## src/rtl/xadc_lockin_sequencer.sv

```systemverilog
// rtl/xadc_lockin_sequencer.sv - XADC DRP read sequencer with lock-in on/off demodulation
//
// Purpose:
//   Issues one DRP read of the aux channel on every XADC end-of-conversion, then
//   classifies the returned 12-bit sample by the PWM phase captured at that EOC.
//   On- and off-phase samples go into separate saturating sums. Every N_PERIODS
//   PWM rising edges the window closes and demod = on_sum - off_sum is emitted
//   together with the per-phase sample counts.
//
// Ports:
//   clk          system clock (also the XADC dclk)
//   rst_n        asynchronous active-low reset
//   switch_pwm   asynchronous PWM drive, high = on phase
//   eoc          XADC end-of-conversion pulse
//   drp_drdy     XADC DRP data ready
//   drp_do       XADC DRP read data, sample in [15:4]
//   drp_den      DRP enable, one-cycle pulse per read
//   drp_daddr    DRP address, constant DRP_ADDR
//   demod        signed on_sum - off_sum of the last closed window
//   demod_valid  one-cycle pulse when demod/on_cnt/off_cnt update
//   on_cnt       on-phase sample count of the last closed window (saturating)
//   off_cnt      off-phase sample count of the last closed window (saturating)
//   err_timeout  sticky, a read got no drdy within TIMEOUT cycles
//   err_overrun  sticky, an eoc arrived while a read was in flight
module xadc_lockin_sequencer #(
    parameter logic [6:0] DRP_ADDR  = 7'h10,
    parameter int         N_PERIODS = 8,
    parameter int         ACC_W     = 24,
    parameter int         TIMEOUT   = 15
) (
    input  logic                    clk,
    input  logic                    rst_n,
    input  logic                    switch_pwm,
    input  logic                    eoc,
    input  logic                    drp_drdy,
    input  logic [15:0]             drp_do,
    output logic                    drp_den,
    output logic [6:0]              drp_daddr,
    output logic signed [ACC_W:0]   demod,
    output logic                    demod_valid,
    output logic [15:0]             on_cnt,
    output logic [15:0]             off_cnt,
    output logic                    err_timeout,
    output logic                    err_overrun
);

    localparam int TW = $clog2(TIMEOUT + 1);
    localparam int RW = $clog2(N_PERIODS + 1);

    typedef enum logic [1:0] {
        S_IDLE,
        S_REQ,
        S_WAIT,
        S_ACC
    } state_t;

    state_t           state;
    logic             phase;
    logic [11:0]      sample;
    logic [TW-1:0]    tmo_cnt;

    logic             pwm_s1;
    logic             pwm_s2;
    logic             pwm_d1;
    logic             pwm_rise;

    logic [ACC_W-1:0] on_sum;
    logic [ACC_W-1:0] off_sum;
    logic [15:0]      on_acc_cnt;
    logic [15:0]      off_acc_cnt;
    logic [RW-1:0]    rise_cnt;

    logic             acc_on;
    logic             acc_off;
    logic             window_close;
    logic [ACC_W-1:0] on_sum_nxt;
    logic [ACC_W-1:0] off_sum_nxt;
    logic [15:0]      on_cnt_nxt;
    logic [15:0]      off_cnt_nxt;
    logic signed [ACC_W:0] demod_nxt;

    // The low nibble of the DRP status word is not part of the 12-bit sample.
    logic             unused_low_bits;
    assign unused_low_bits = ^drp_do[3:0];

    assign drp_daddr = DRP_ADDR;

    function automatic logic [ACC_W-1:0] sat_add(input logic [ACC_W-1:0] a,
                                                 input logic [11:0]      s);
        logic [ACC_W:0] t;
        t = {1'b0, a} + {{(ACC_W - 11){1'b0}}, s};
        return t[ACC_W] ? {ACC_W{1'b1}} : t[ACC_W-1:0];
    endfunction

    function automatic logic [15:0] sat_inc(input logic [15:0] c);
        return (&c) ? c : c + 16'd1;
    endfunction

    // Two-flop synchroniser plus one delay stage for rising-edge detection.
    always_ff @(posedge clk or negedge rst_n) begin
        if (!rst_n) begin
            pwm_s1 <= 1'b0;
            pwm_s2 <= 1'b0;
            pwm_d1 <= 1'b0;
        end else begin
            pwm_s1 <= switch_pwm;
            pwm_s2 <= pwm_s1;
            pwm_d1 <= pwm_s2;
        end
    end

    assign pwm_rise = pwm_s2 & ~pwm_d1;

    // Read sequencer. Phase is frozen at the EOC so a PWM edge during the read
    // does not reclassify the sample.
    always_ff @(posedge clk or negedge rst_n) begin
        if (!rst_n) begin
            state       <= S_IDLE;
            phase       <= 1'b0;
            sample      <= 12'd0;
            tmo_cnt     <= '0;
            drp_den     <= 1'b0;
            err_timeout <= 1'b0;
            err_overrun <= 1'b0;
        end else begin
            drp_den <= 1'b0;
            if (eoc && (state != S_IDLE)) begin
                err_overrun <= 1'b1;
            end
            case (state)
                S_IDLE: begin
                    if (eoc) begin
                        phase   <= pwm_s2;
                        drp_den <= 1'b1;
                        state   <= S_REQ;
                    end
                end
                S_REQ: begin
                    tmo_cnt <= '0;
                    state   <= S_WAIT;
                end
                S_WAIT: begin
                    if (drp_drdy) begin
                        sample <= drp_do[15:4];
                        state  <= S_ACC;
                    end else if (tmo_cnt == TW'(TIMEOUT - 1)) begin
                        err_timeout <= 1'b1;
                        state       <= S_IDLE;
                    end else begin
                        tmo_cnt <= tmo_cnt + TW'(1);
                    end
                end
                S_ACC: begin
                    state <= S_IDLE;
                end
                default: begin
                    state <= S_IDLE;
                end
            endcase
        end
    end

    // Post-accumulation values; a sample landing in the closing cycle is
    // folded into the window being emitted rather than the next one.
    assign acc_on       = (state == S_ACC) && phase;
    assign acc_off      = (state == S_ACC) && !phase;
    assign on_sum_nxt   = acc_on  ? sat_add(on_sum, sample)  : on_sum;
    assign off_sum_nxt  = acc_off ? sat_add(off_sum, sample) : off_sum;
    assign on_cnt_nxt   = acc_on  ? sat_inc(on_acc_cnt)      : on_acc_cnt;
    assign off_cnt_nxt  = acc_off ? sat_inc(off_acc_cnt)     : off_acc_cnt;
    assign demod_nxt    = $signed({1'b0, on_sum_nxt}) - $signed({1'b0, off_sum_nxt});
    assign window_close = pwm_rise && (rise_cnt == RW'(N_PERIODS - 1));

    always_ff @(posedge clk or negedge rst_n) begin
        if (!rst_n) begin
            on_sum      <= '0;
            off_sum     <= '0;
            on_acc_cnt  <= 16'd0;
            off_acc_cnt <= 16'd0;
            rise_cnt    <= '0;
            demod       <= '0;
            demod_valid <= 1'b0;
            on_cnt      <= 16'd0;
            off_cnt     <= 16'd0;
        end else begin
            demod_valid <= 1'b0;
            if (window_close) begin
                demod       <= demod_nxt;
                on_cnt      <= on_cnt_nxt;
                off_cnt     <= off_cnt_nxt;
                demod_valid <= 1'b1;
                on_sum      <= '0;
                off_sum     <= '0;
                on_acc_cnt  <= 16'd0;
                off_acc_cnt <= 16'd0;
                rise_cnt    <= '0;
            end else begin
                on_sum      <= on_sum_nxt;
                off_sum     <= off_sum_nxt;
                on_acc_cnt  <= on_cnt_nxt;
                off_acc_cnt <= off_cnt_nxt;
                if (pwm_rise) begin
                    rise_cnt <= rise_cnt + RW'(1);
                end
            end
        end
    end

endmodule
```

## config.mk

```make
export PLATFORM = asap7
export DESIGN_NAME = xadc_lockin_sequencer
export DESIGN_NICKNAME = d
export VERILOG_FILES = /design/src/rtl/xadc_lockin_sequencer.sv
export SDC_FILE = /design/constraint.sdc
export NUM_CORES = 1
export LEC_CHECK = 0
export BUFFER_PORTS_ARGS = -buffer_cell BUFx2_ASAP7_75t_R
export CAP_MARGIN = 20
export CORE_MARGIN = 3
export CORE_UTILIZATION = 35
export CORNER = TC
export DETAILED_ROUTE_END_ITERATION = 10
export GPL_TIMING_DRIVEN = 1
export MAX_ROUTING_LAYER = M5
export RECOVER_POWER = 100
export SETUP_SLACK_MARGIN = 2.0
export SYNTH_ARGS = -nofsm -noshare
export SYNTH_HDL_FRONTEND = slang
export SYNTH_SLANG_ARGS = --single-unit
```

## constraint.sdc

```tcl
# times in ps, capacitances in fF
create_clock -name clk -period 1580 [get_ports clk]
set_input_delay 79 -clock clk [delete_from_list [all_inputs] [get_ports clk]]
set_output_delay 79 -clock clk [all_outputs]
set_load 1 [all_outputs]
```

Word-level counts from Yosys, hierarchy flattened
Cells that the tools add are included.
{"block": "word_totals", "ff_bits": 167, "n_memories": 0, "latchBits": 0, "input_bits": 21, "romBits": 0, "wordCells": 78, "mem_bits_rw": 0, "output_inout_bits": 68}
{"block": "classes", "n_bitwise": 3, "n_mux": 24, "n_shift": 0, "multipliers": 0, "magnitude_cmp": 0, "reduce_logical": 16, "add_sub_neg": 7, "n_eq_ne": 9, "div_mod_pow": 0}
{"operator": "two-way mux 24 bit", "count": 6}
{"operator": "two-way mux 16 bit", "count": 6}
{"operator": "adder 24 x 12 -> 25 bit", "count": 2}
{"operator": "adder 16 x 1 -> 16 bit (second input constant)", "count": 2}
{"operator": "AND reduction 16 bit", "count": 2}
{"operator": "subtractor 24 x 24 -> 25 bit", "count": 1}
{"operator": "two-way mux 4 bit", "count": 4}
{"operator": "adder 4 x 1 -> 4 bit (second input constant)", "count": 2}
{"operator": "one-hot mux 2 bit (4 select lines)", "count": 1}
{"operator": "one-hot mux 4 bit (2 select lines)", "count": 1}
{"operator": "two-way mux 2 bit", "count": 3}
{"operator": "inequality test 2 bit (second input constant)", "count": 3}
{"operator": "AND reduction 2 bit", "count": 3}
{"operator": "AND reduction 3 bit", "count": 2}
{"operator": "nonzero test 2 bit", "count": 3}
{"operator": "equality test 2 bit (second input constant)", "count": 2}
{"operator": "equality test 4 x 3 -> 1 bit (second input constant)", "count": 1}
{"operator": "equality test 4 bit (second input constant)", "count": 1}
{"operator": "logical AND 1 bit", "count": 4}
{"operator": "two-way mux 1 bit", "count": 3}
{"operator": "inequality test 3 bit (second input constant)", "count": 1}
{"operator": "equality test 2 x 1 -> 1 bit (second input constant)", "count": 1}
{"operator": "logical NOT 2 bit", "count": 1}
{"operator": "NOT 1 bit", "count": 2}
{"operator": "2 further kinds", "count": 2}

Depth between registers and ports, before layout
Gate-level depths: netlist of run 1.
{"block": "depth", "depth_word": 4, "depth_mapped": 20, "mapped_depth_nobuf": 18}

Least setup slack after synthesis of run 1
No wires, ideal clock.
{"block": "synth_path", "kind": "register to register", "start": "reg sample[0]", "end": "reg demod[15]", "t_required_ps": 1561.2, "period_less_slack_ps": 623.1, "path_slack_ps": 956.9, "path_buffers": 3, "setup_ps": 18.8, "t_arrival_ps": 604.3, "path_stages_with_launch": 20, "path_cell_list": "DFFASRHQNx1 OR2x2 FAx1 INVx1 MAJx2 MAJx2 OA21x2 BUFx3 OA21x2 BUFx4f AO22x1 BUFx2 XOR2x2 OA211x2 OA211x2 OA21x2 AO21x1 AO21x1 XOR2x2 OA21x2"}
{"block": "synth_between", "elab_chain_len": 4}
{"item": "from (decl)", "line": "59", "source": "logic [11:0] sample;"}
{"item": "from (signal assigned)", "line": "144", "source": "sample <= drp_do[15:4];"}
{"item": "adder 24 x 12 -> 25 bit", "line": "91", "source": "t = {1'b0, a} + {{(ACC_W - 11){1'b0}}, s};"}
{"item": "two-way mux 24 bit", "line": "92", "source": "return t[ACC_W] ? {ACC_W{1'b1}} : t[ACC_W-1:0];"}
{"item": "two-way mux 24 bit (on tied branches)", "line": "167, 168"}
{"item": "subtractor 24 x 24 -> 25 bit *", "line": "171", "source": "assign demod_nxt = $signed({1'b0, on_sum_nxt}) - $signed({1'b0, off_sum_nxt});"}
{"item": "to (signal assigned)", "line": "188", "source": "demod <= demod_nxt;"}
{"item": "to (decl)", "line": "39", "source": "output logic signed [ACC_W:0] demod,"}
Every way passes the cells marked *; elsewhere a longest branch is shown, timed or not.
A chain may end at the register's enable or synchronous reset.

Worst setup path in the final report of run 1
{"block": "layout_path", "start": "reg sample[0]", "end": "reg demod[20]"}
The elaborated chain is that of the path after synthesis.

==> metrics.csv, run 1 <==
stage,metric,value,unit
worst_setup_path,Worst path slowest cell,DFFASRHQNx1,
clock_tree,CTS Buffer Depth,2,
worst_hold_path,Worst Hold Class,in -> reg,
pwr,clock power share,16.2,%
final_layout,Fill cells,2361,
final_layout,share of layout cells above drive strength 1,40.0,%
pwr,Worst VDD drop,1.51,mV
pwr,Leak,139,nW
route,DRT Wirelength,3520,microns
route,DRC Markers,0,
pwr,final total power,0.898,mW
route,M3 wire len,1740,microns
yosys,"Seq/Total Area, Yosys",37.6,%
route,vias per inst,7.05,
clock_tree,CTS tree,built,
worst_setup_path,crit-path max FO,13,
worst_setup_path,CP top delay family,compound AO/OA/AOI/OAI gates,
flow_run,max cap viols,0,
sta,"Hold Vio Cnt, Final",0,
final_layout,sequential cell area,63.3,sq um
die,CORE AREA,472,sq um
sta,Final Skew,8.05,ps
pwr,internal power,0.541,mW
placed_design,routability cong.,0.592,
clock_tree,clk root buf,BUFx8,
pwr,Psw,0.357,mW
clock_tree,clock-pin slew on the worst setup and hold paths,16,ps
clock_tree,Setup Buffers After CTS,0,
die,Die W,27.9,microns
worst_setup_path,crit path kind,reg -> reg,
die,Initial Util,35.6,%
global_routing,largest net degree at the start of global routing,117,
sta,"Slew Viols, Final",117,
yosys,Main synth FF type,DFFASRHQNx1,
sta,fin crit period,730,ps
pwr,combinational share of power,61.9,%
yosys,syn_area_per_cell,0.141,sq um
worst_setup_path,crit path buf inv count,2,
route,via count,11100,
global_routing,GRT overflow,0,
pwr,Sw Ratio,39.8,%
die,row count,80,
sta,Tcrit/Tclk final,46.2,%
route,wire per inst,2.23,microns
yosys,Synth Instances,1192,
sta,maximum clock frequency,1370,MHz
placed_design,port bufs,77,
placed_design,HPWL Detailed,2590,microns
clock_tree,CTS Buf Count,17,
worst_setup_path,Worst path max stage delay,85,ps
die,Die ar.,779,sq um
sta,Setup TNS Final,0,ps
outcome,failing checks,max-slew violations,
pwr,PwrDens,4770,nW/um^2
clock_tree,clock sinks,167,
global_routing,Tot GR Track Use,7.06,%
worst_setup_path,startpoint types,flip-flop,
worst_setup_path,CP Data Arrival Time,789,ps
global_routing,vias in the first global route,9765,
route,M2 WL,1420,microns
sta,unrepaired setup endpoints after global routing,no,
clock_tree,worst skew pair latency,83,ps
clock_tree,post-CTS sizing,0,
worst_setup_path,Crit path top cell by count,MAJx2,
yosys,mapped cell area,168,sq um
yosys,"FF+latch count, synth",167,
sta,Worst-Margin Slew,420,ps
yosys,synth unique cells,48,
pwr,share of total power in sequential cells,21.9,%
global_routing,first-pass GRT wire length,5330,microns
sta,Final Setup Violations,0,
yosys,Yosys warnings,1,
worst_setup_path,Crit. End Element,flip-flop,
die,die height,27.9,microns
worst_setup_path,CP cell instances,OR2x2 > FAx1 > INVx1 > MAJx2 > MAJx2 > OA21x2 > OAI21x1 > AOI211x1 > FAx1 > INVx1 > MAJx2 > AO221x1 > NAND2x1 > AO21x1 > AOI221x1 > OA211x2 > XNOR2x1 > AO21x1,
die,IO Pins,89,
route,wire length on M4,279,microns
yosys,Synth async-reset ratio,100,%
route,1st-iter DRT viols,211,
worst_setup_path,Critical Path RT,1640,ps
final_layout,footprint of the multi-input gates,95.3,sq um
final_layout,Layout area overhead,12.1,%
route,Post-DRT Antenna Nets,0,
route,First-pass DRT Iterations,4,
final_layout,ant diodes,0,
clock_tree,H-Tree Depth,4,
outcome,status,"complete, but fails checks",
final_layout,nets,1426,
sta,Slew Limit Headroom,-31.3,%
==> kinds of logic (layout without fill, tap and decap cells) <==
kind of cell	count (synthesis)	after routing	synth area share, %
other	2	174	0.0520
AOI/OAI and AO/OA	288	288	19.9
xor gates and xnor gates	109	109	10.5
and+or+nand+nor	428	428	23.3
DFF	167	167	37.6
adders and majority gates	38	38	3.10
buffers and inverters	160	209	5.55
==> flip-flops by register name (all words and copies together), names as in the netlist, 2 cells and up <==
| register | flops |
|---|---|
| tmo_cnt | 4 |
| off_acc_cnt | 16 |
| rise_cnt | 4 |
| demod | 25 |
| on_cnt | 16 |
| state | 2 |
| off_cnt | 16 |
| on_acc_cnt | 16 |
| sample | 12 |
| on_sum | 24 |
| off_sum | 24 |
==> synthesized netlist by cell type, types with 16 or more instances <==
| cell type | instances | area share (%) |
|---|---|---|
| AND2x2 | 158 | 8.2 |
| AND3x1 | 28 | 1.5 |
| AO21x1 | 97 | 5.0 |
| AOI21x1 | 16 | 1.1 |
| BUFx2 | 48 | 2.1 |
| DFFASRHQNx1 | 167 | 38 |
| INVx1 | 96 | 2.5 |
| MAJx2 | 35 | 2.7 |
| NAND2x1 | 37 | 1.9 |
| NOR2x1 | 61 | 3.2 |
| OA211x2 | 33 | 2.3 |
| OA21x2 | 47 | 2.9 |
| OAI21x1 | 38 | 2.6 |
| OR2x2 | 50 | 2.6 |
| OR3x1 | 45 | 2.3 |
| OR4x1 | 20 | 1.2 |
| XNOR2x2 | 43 | 4.1 |
| XOR2x2 | 58 | 5.5 |
==> power by group through the flow <==
stage                     Clock, mW  Sequential, mW  Combinational (mW)
after floorplan                   0           0.177               0.522
after global placement            0           0.198               0.555
after detailed placement          0           0.199               0.558
after CTS                     0.149           0.197               0.559
after global routing          0.153           0.200               0.583
final                         0.146           0.197               0.555
==> placed cells by master, fill, tap and decap left out, drive strengths merged <==
cell / count
OA22: 2
OA211: 33
XOR2: 60
OAI21: 38
NOR3: 7
XNOR2: 49
AND3: 28
DFFASRHQN: 167
AOI221: 3
AND4: 4
AOI22: 9
AO221: 2
AOI211: 8
OA221: 2
AO31: 3
OR2: 51
OA21: 47
NAND2: 37
AND2: 159
OR3: 46
TIELO: 6
FA: 3
INV: 100
AO211: 6
OA31: 7
OR5: 10
OAI22: 1
OR4: 20
OA33: 1
AO22: 9
OA222: 3
NOR2: 62
NAND3: 4
AO21: 98
MAJ: 35
BUF: 109
AOI21: 16
TIEHI: 168
==> layout make-up <==
| type | instances | area share, % |
|---|---|---|
| Tie cell | 174 | 4.04 |
| Sequential cell | 167 | 33.6 |
| Multi-Input combinational cell | 863 | 50.6 |
| Inverter | 96 | 2.23 |
| Clock buffer | 26 | 3.66 |
| Tap cell | 160 | 2.48 |
| Clock inverter | 4 | 0.186 |
| Timing Repair Buffer | 83 | 3.22 |
==> layer usage <==
| metal | share of wire (%) | vias up | GRT usage (%) |
|---|---|---|---|
| M7 | 0 | - | - |
| M6 | 0 | 0 | - |
| M5 | 2.3 | 0 | 1.34 |
| M1 | - | 4240 | - |
| M4 | 7.9 | 75 | 2.17 |
| M2 | 40 | 6347 | 12.1 |
| M3 | 49 | 420 | 10.8 |
==> worst paths after layout <==
kind	slack, ps	cells after the start	start	endpoint
max	850	18	sample[0]	demod[20]
min	16	2	drp_do[4]	sample[0]
max reg2reg	850	18	sample[0]	demod[20]
min reg2reg	42	1	pwm_s1	pwm_s2
max in group asynchronous	1168	3	rst_n	state[1]
min in group asynchronous	39	1	rst_n	off_acc_cnt[5]
==> per-stage QoR <==
stage / setup WS, ps / cell area (sq um) / utilization, % / std cells / hold WS [ps]
after floorplan: 957 / 176 / - / 1364 / 46.6
after global placement: 867 / 181 / 38.4 / 1541 / 47.3
after detailed placement: 862 / 181 / 38.4 / 1541 / 47.9
after CTS: 857 / 189 / 39.9 / 1572 / 7.35
after global routing: 824 / 188 / 39.9 / 1573 / 8.68
final: 850 / 188 / 39.9 / 1573 / 15.6
==> what timing repair did <==
item	4_1_cts	5_1_grt
hold buffers	1	0
endpoints found under the setup margin	0	0
endpoints found under the hold margin	1	0
No activity file was read; power rests on OpenSTA's default activity.
==> inputs of run 2 (changes only) <==
Clock period 1580 ps to 585 ps, I/O delays scaled along.
==> run 2 against run 1 <==
Effect of this change: the run ends with max-slew violations, negative setup slack unresolved; count of clock-buffer cells in the layout is 5 lower; final cell count grew 13%; largest cell class unchanged; critical endpoint is now demod[23]; power grew to 3.0 times the previous value.
==> metrics.csv, run 2 (synthesis gave the netlist of run 1 again) <==
stage,metric,value,unit,change
global_routing,Tot GR Track Use,7.57,%,+0.51 points
worst_setup_path,crit path kind,reg -> reg,,
placed_design,port bufs,77,,unchanged
sta,unrepaired setup endpoints after global routing,yes,,
sta,Final Setup Violations,1,,+1
flow_run,max cap viols,0,,unchanged
clock_tree,CTS tree,built,,
placed_design,Placed Instance Area,194,sq um,+6.8%
worst_setup_path,CP cell instances,XNOR2x2 > OR4x1 > OA211x2 > OA211x2 > OR4x1 > BUFx2 > OR2x2 > OA211x2 > MAJx2 > OA221x2 > OR4x1 > AOI211x1 > OR2x2 > XNOR2x1 > AO21x2,,
final_layout,max reg flops,25,,unchanged
worst_setup_path,Worst path slowest cell,DFFASRHQNx1,,
final_layout,Biggest register,demod,,
die,Die W,27.9,microns,unchanged
worst_hold_path,WHS Path Cells,4,,+2
worst_setup_path,CP top delay family,simple AND/OR/NAND/NOR gates,,
final_layout,share of layout cells above drive strength 1,48.0,%,+8.0 points
worst_setup_path,Critical Path RT,645,ps,-994 ps
clock_tree,clock sinks,167,,unchanged
route,DRT Wirelength,3740,microns,+6.3%
placed_design,HPWL Detailed,2870,microns,+11%
sta,Setup TNS Final,-2.45,ps,-2.45 ps
worst_setup_path,r2r endpoint,demod[23],,
route,vias per inst,6.73,,-4.5%
final_layout,most frequent cells in the layout,"TIEHIx1 (168), DFFASRHQNx1 (167), AND2x2 (156), BUFx2 (141), BUFx3 (134)",,
die,Initial Util,35.6,%,unchanged
route,M3 wire len,1780,microns,+2.5%
die,Die ar.,779,sq um,unchanged
outcome,failing checks,"max-slew violations, negative setup slack",,
worst_hold_path,Worst Hold Class,in -> reg,,
route,wire per inst,2.11,microns,-5.8%
clock_tree,clock-pin slew on the worst setup and hold paths,15,ps,about the same
worst_setup_path,Crit. End Element,flip-flop,,
sta,Slew Limit Headroom,-45.1,%,-14 points
final_layout,"commonest non-fill, non-tap cell in the layout",TIEHIx1,,
final_layout,Final Util,43.7,%,+3.8 points
worst_setup_path,startpoint types,flip-flop,,
final_layout,Largest regs,"demod: 25 flops, off_sum: 24 flops, on_sum: 24 flops",,
route,First-pass DRT Iterations,3,,-1
route,1st-iter DRT viols,245,,+16%
global_routing,vias in the first global route,10800,,+11%
worst_setup_path,FF-to-FF path depth,15,,-3
worst_setup_path,crit path buf inv count,1,,-1
placed_design,routability cong.,0.597,,+0.86%
die,IO Pins,89,,unchanged
worst_setup_path,Worst path max stage delay,79,ps,-5 ps
sta,final hold slack,4.34,ps,-11.3 ps
global_routing,first-pass GRT wire length,5760,microns,+8.0%
worst_setup_path,reg2reg setup slack,-2,ps,-853 ps
sta,fin crit period,587,ps,-142 ps
sta,maximum clock frequency,1700,MHz,+24%
global_routing,GRT overflow,0,,unchanged
sta,PnR worst setup slack,-2.45,ps,-853 ps
worst_setup_path,Reg-to-Reg Start,sample[3],,
pwr,Worst VDD drop,5.11,mV,+240%
route,Post-DRT Antenna Nets,0,,unchanged
die,row count,80,,unchanged
clock_tree,H-Tree Depth,4,,unchanged
sta,Worst-Margin Slew,464,ps,+44.2 ps
global_routing,largest net degree at the start of global routing,117,,unchanged
clock_tree,worst skew pair latency,84,ps,about the same
clock_tree,CTS Buffer Depth,2,,unchanged
pwr,PwrDens,13100,nW/um^2,+180%
sta,Final Skew,7.95,ps,-0.0957 ps
route,M2 WL,1570,microns,+11%
worst_setup_path,CP Data Arrival Time,648,ps,-141 ps
pwr,Leak,163,nW,+18%
final_layout,Layout area overhead,22.6,%,
die,CORE AREA,472,sq um,unchanged
die,die height,27.9,microns,unchanged
sta,"Hold Vio Cnt, Final",0,,unchanged
clock_tree,CTS Buf Count,17,,unchanged
route,DRC Markers,0,,unchanged
final_layout,ant diodes,0,,unchanged
worst_hold_path,min-delay src,eoc,,
sta,"Slew Viols, Final",102,,-13%
final_layout,"Design Area, Final",206,sq um,+9.5%
clock_tree,clk root buf,BUFx8,,
worst_hold_path,Hold Path End,err_overrun,,
route,Highest Signal Layer,M5,,
route,via count,11900,,+7.7%
final_layout,nets,1626,,+14%
route,wire length on M4,280,microns,+0.36%
sta,Tcrit/Tclk final,100,%,+54 points
placed_design,pre-CTS WS,-9.90,ps,-872 ps
worst_setup_path,crit-path max FO,7,,-6
outcome,status,"complete, but fails checks",,
run 2: changes by cell type in the layout (fill, tap and decap cells not counted), moves of 3 or more:
cell and delta:
BUFx2 +58, BUFx3 +133, BUFx10 -3, BUFx8 -3, INVx5 +4, AO22x1 -3
AO22x2 +3, BUFx6f +9
run 2: worst reg2reg max path: cells and delay by family, from the launching register on:
family          cells  stage delay, ps
flops               1              79
xor+xnor            2              68
fa+ha+maj           1              34
simple gates        5             177
buf+inv             1              33
compound gates      6             175
run 2: area by class of cell:
type                            instances  area, sq um
Sequential cell                       167         63.3
Multi-Input combinational cell        864         95.8
Fill cell                            2391          266
Inverter                               96         4.21
Tie cell                              174         7.61
Timing Repair Buffer                  282         23.2
Tap cell                              160         4.67
Clock inverter                         10         1.69
Clock buffer                           21         5.83
run 2: power breakdown:
| group | switching, mW | internal, mW | leakage, nW | total, mW |
|---|---|---|---|---|
| combinational | 0.812 | 1.03 | 127 | 1.85 |
| sequential | 0.0803 | 0.401 | 26.5 | 0.482 |
| clock | 0.157 | 0.220 | 10.4 | 0.377 |
| total | 1.05 | 1.66 | 163 | 2.70 |
run 2: how the worst max path moves through the flow:
stage	start	end	slack [ps]	cells past startpoint
floorplan	sample[0]	demod[16]	-24	20
global placement	sample[1]	demod[23]	-4	15
detailed placement	sample[1]	demod[23]	-10	15
CTS	sample[0]	demod[16]	-3	18
global route	sample[0]	demod[20]	-17	18
finish	sample[3]	demod[23]	-2	15
run 2: what timing repair did:
action	4_1_cts	5_1_grt
setup buffers	10	13
setup endpoints to repair	9	14
cloned	0	1
endpoints found under the hold margin	83	0
hold buffers	43	0
pin swaps	12	23
run 2: routing by layer:
layer | vias to the layer above | GRT usage, %
M1 | 4643 | -
M2 | 6808 | 13.6
M3 | 418 | 11.3
M4 | 71 | 1.88
M5 | 0 | 1.61
M6 | 0 | -
M7 | - | -
run 2: metrics by stage:
stage | std cells | total power [mW]
floorplan | 1364 | 1.89
global placement | 1676 | 2.27
detailed placement | 1676 | 2.28
CTS | 1760 | 2.70
global route | 1774 | 2.81
finish | 1774 | 2.70
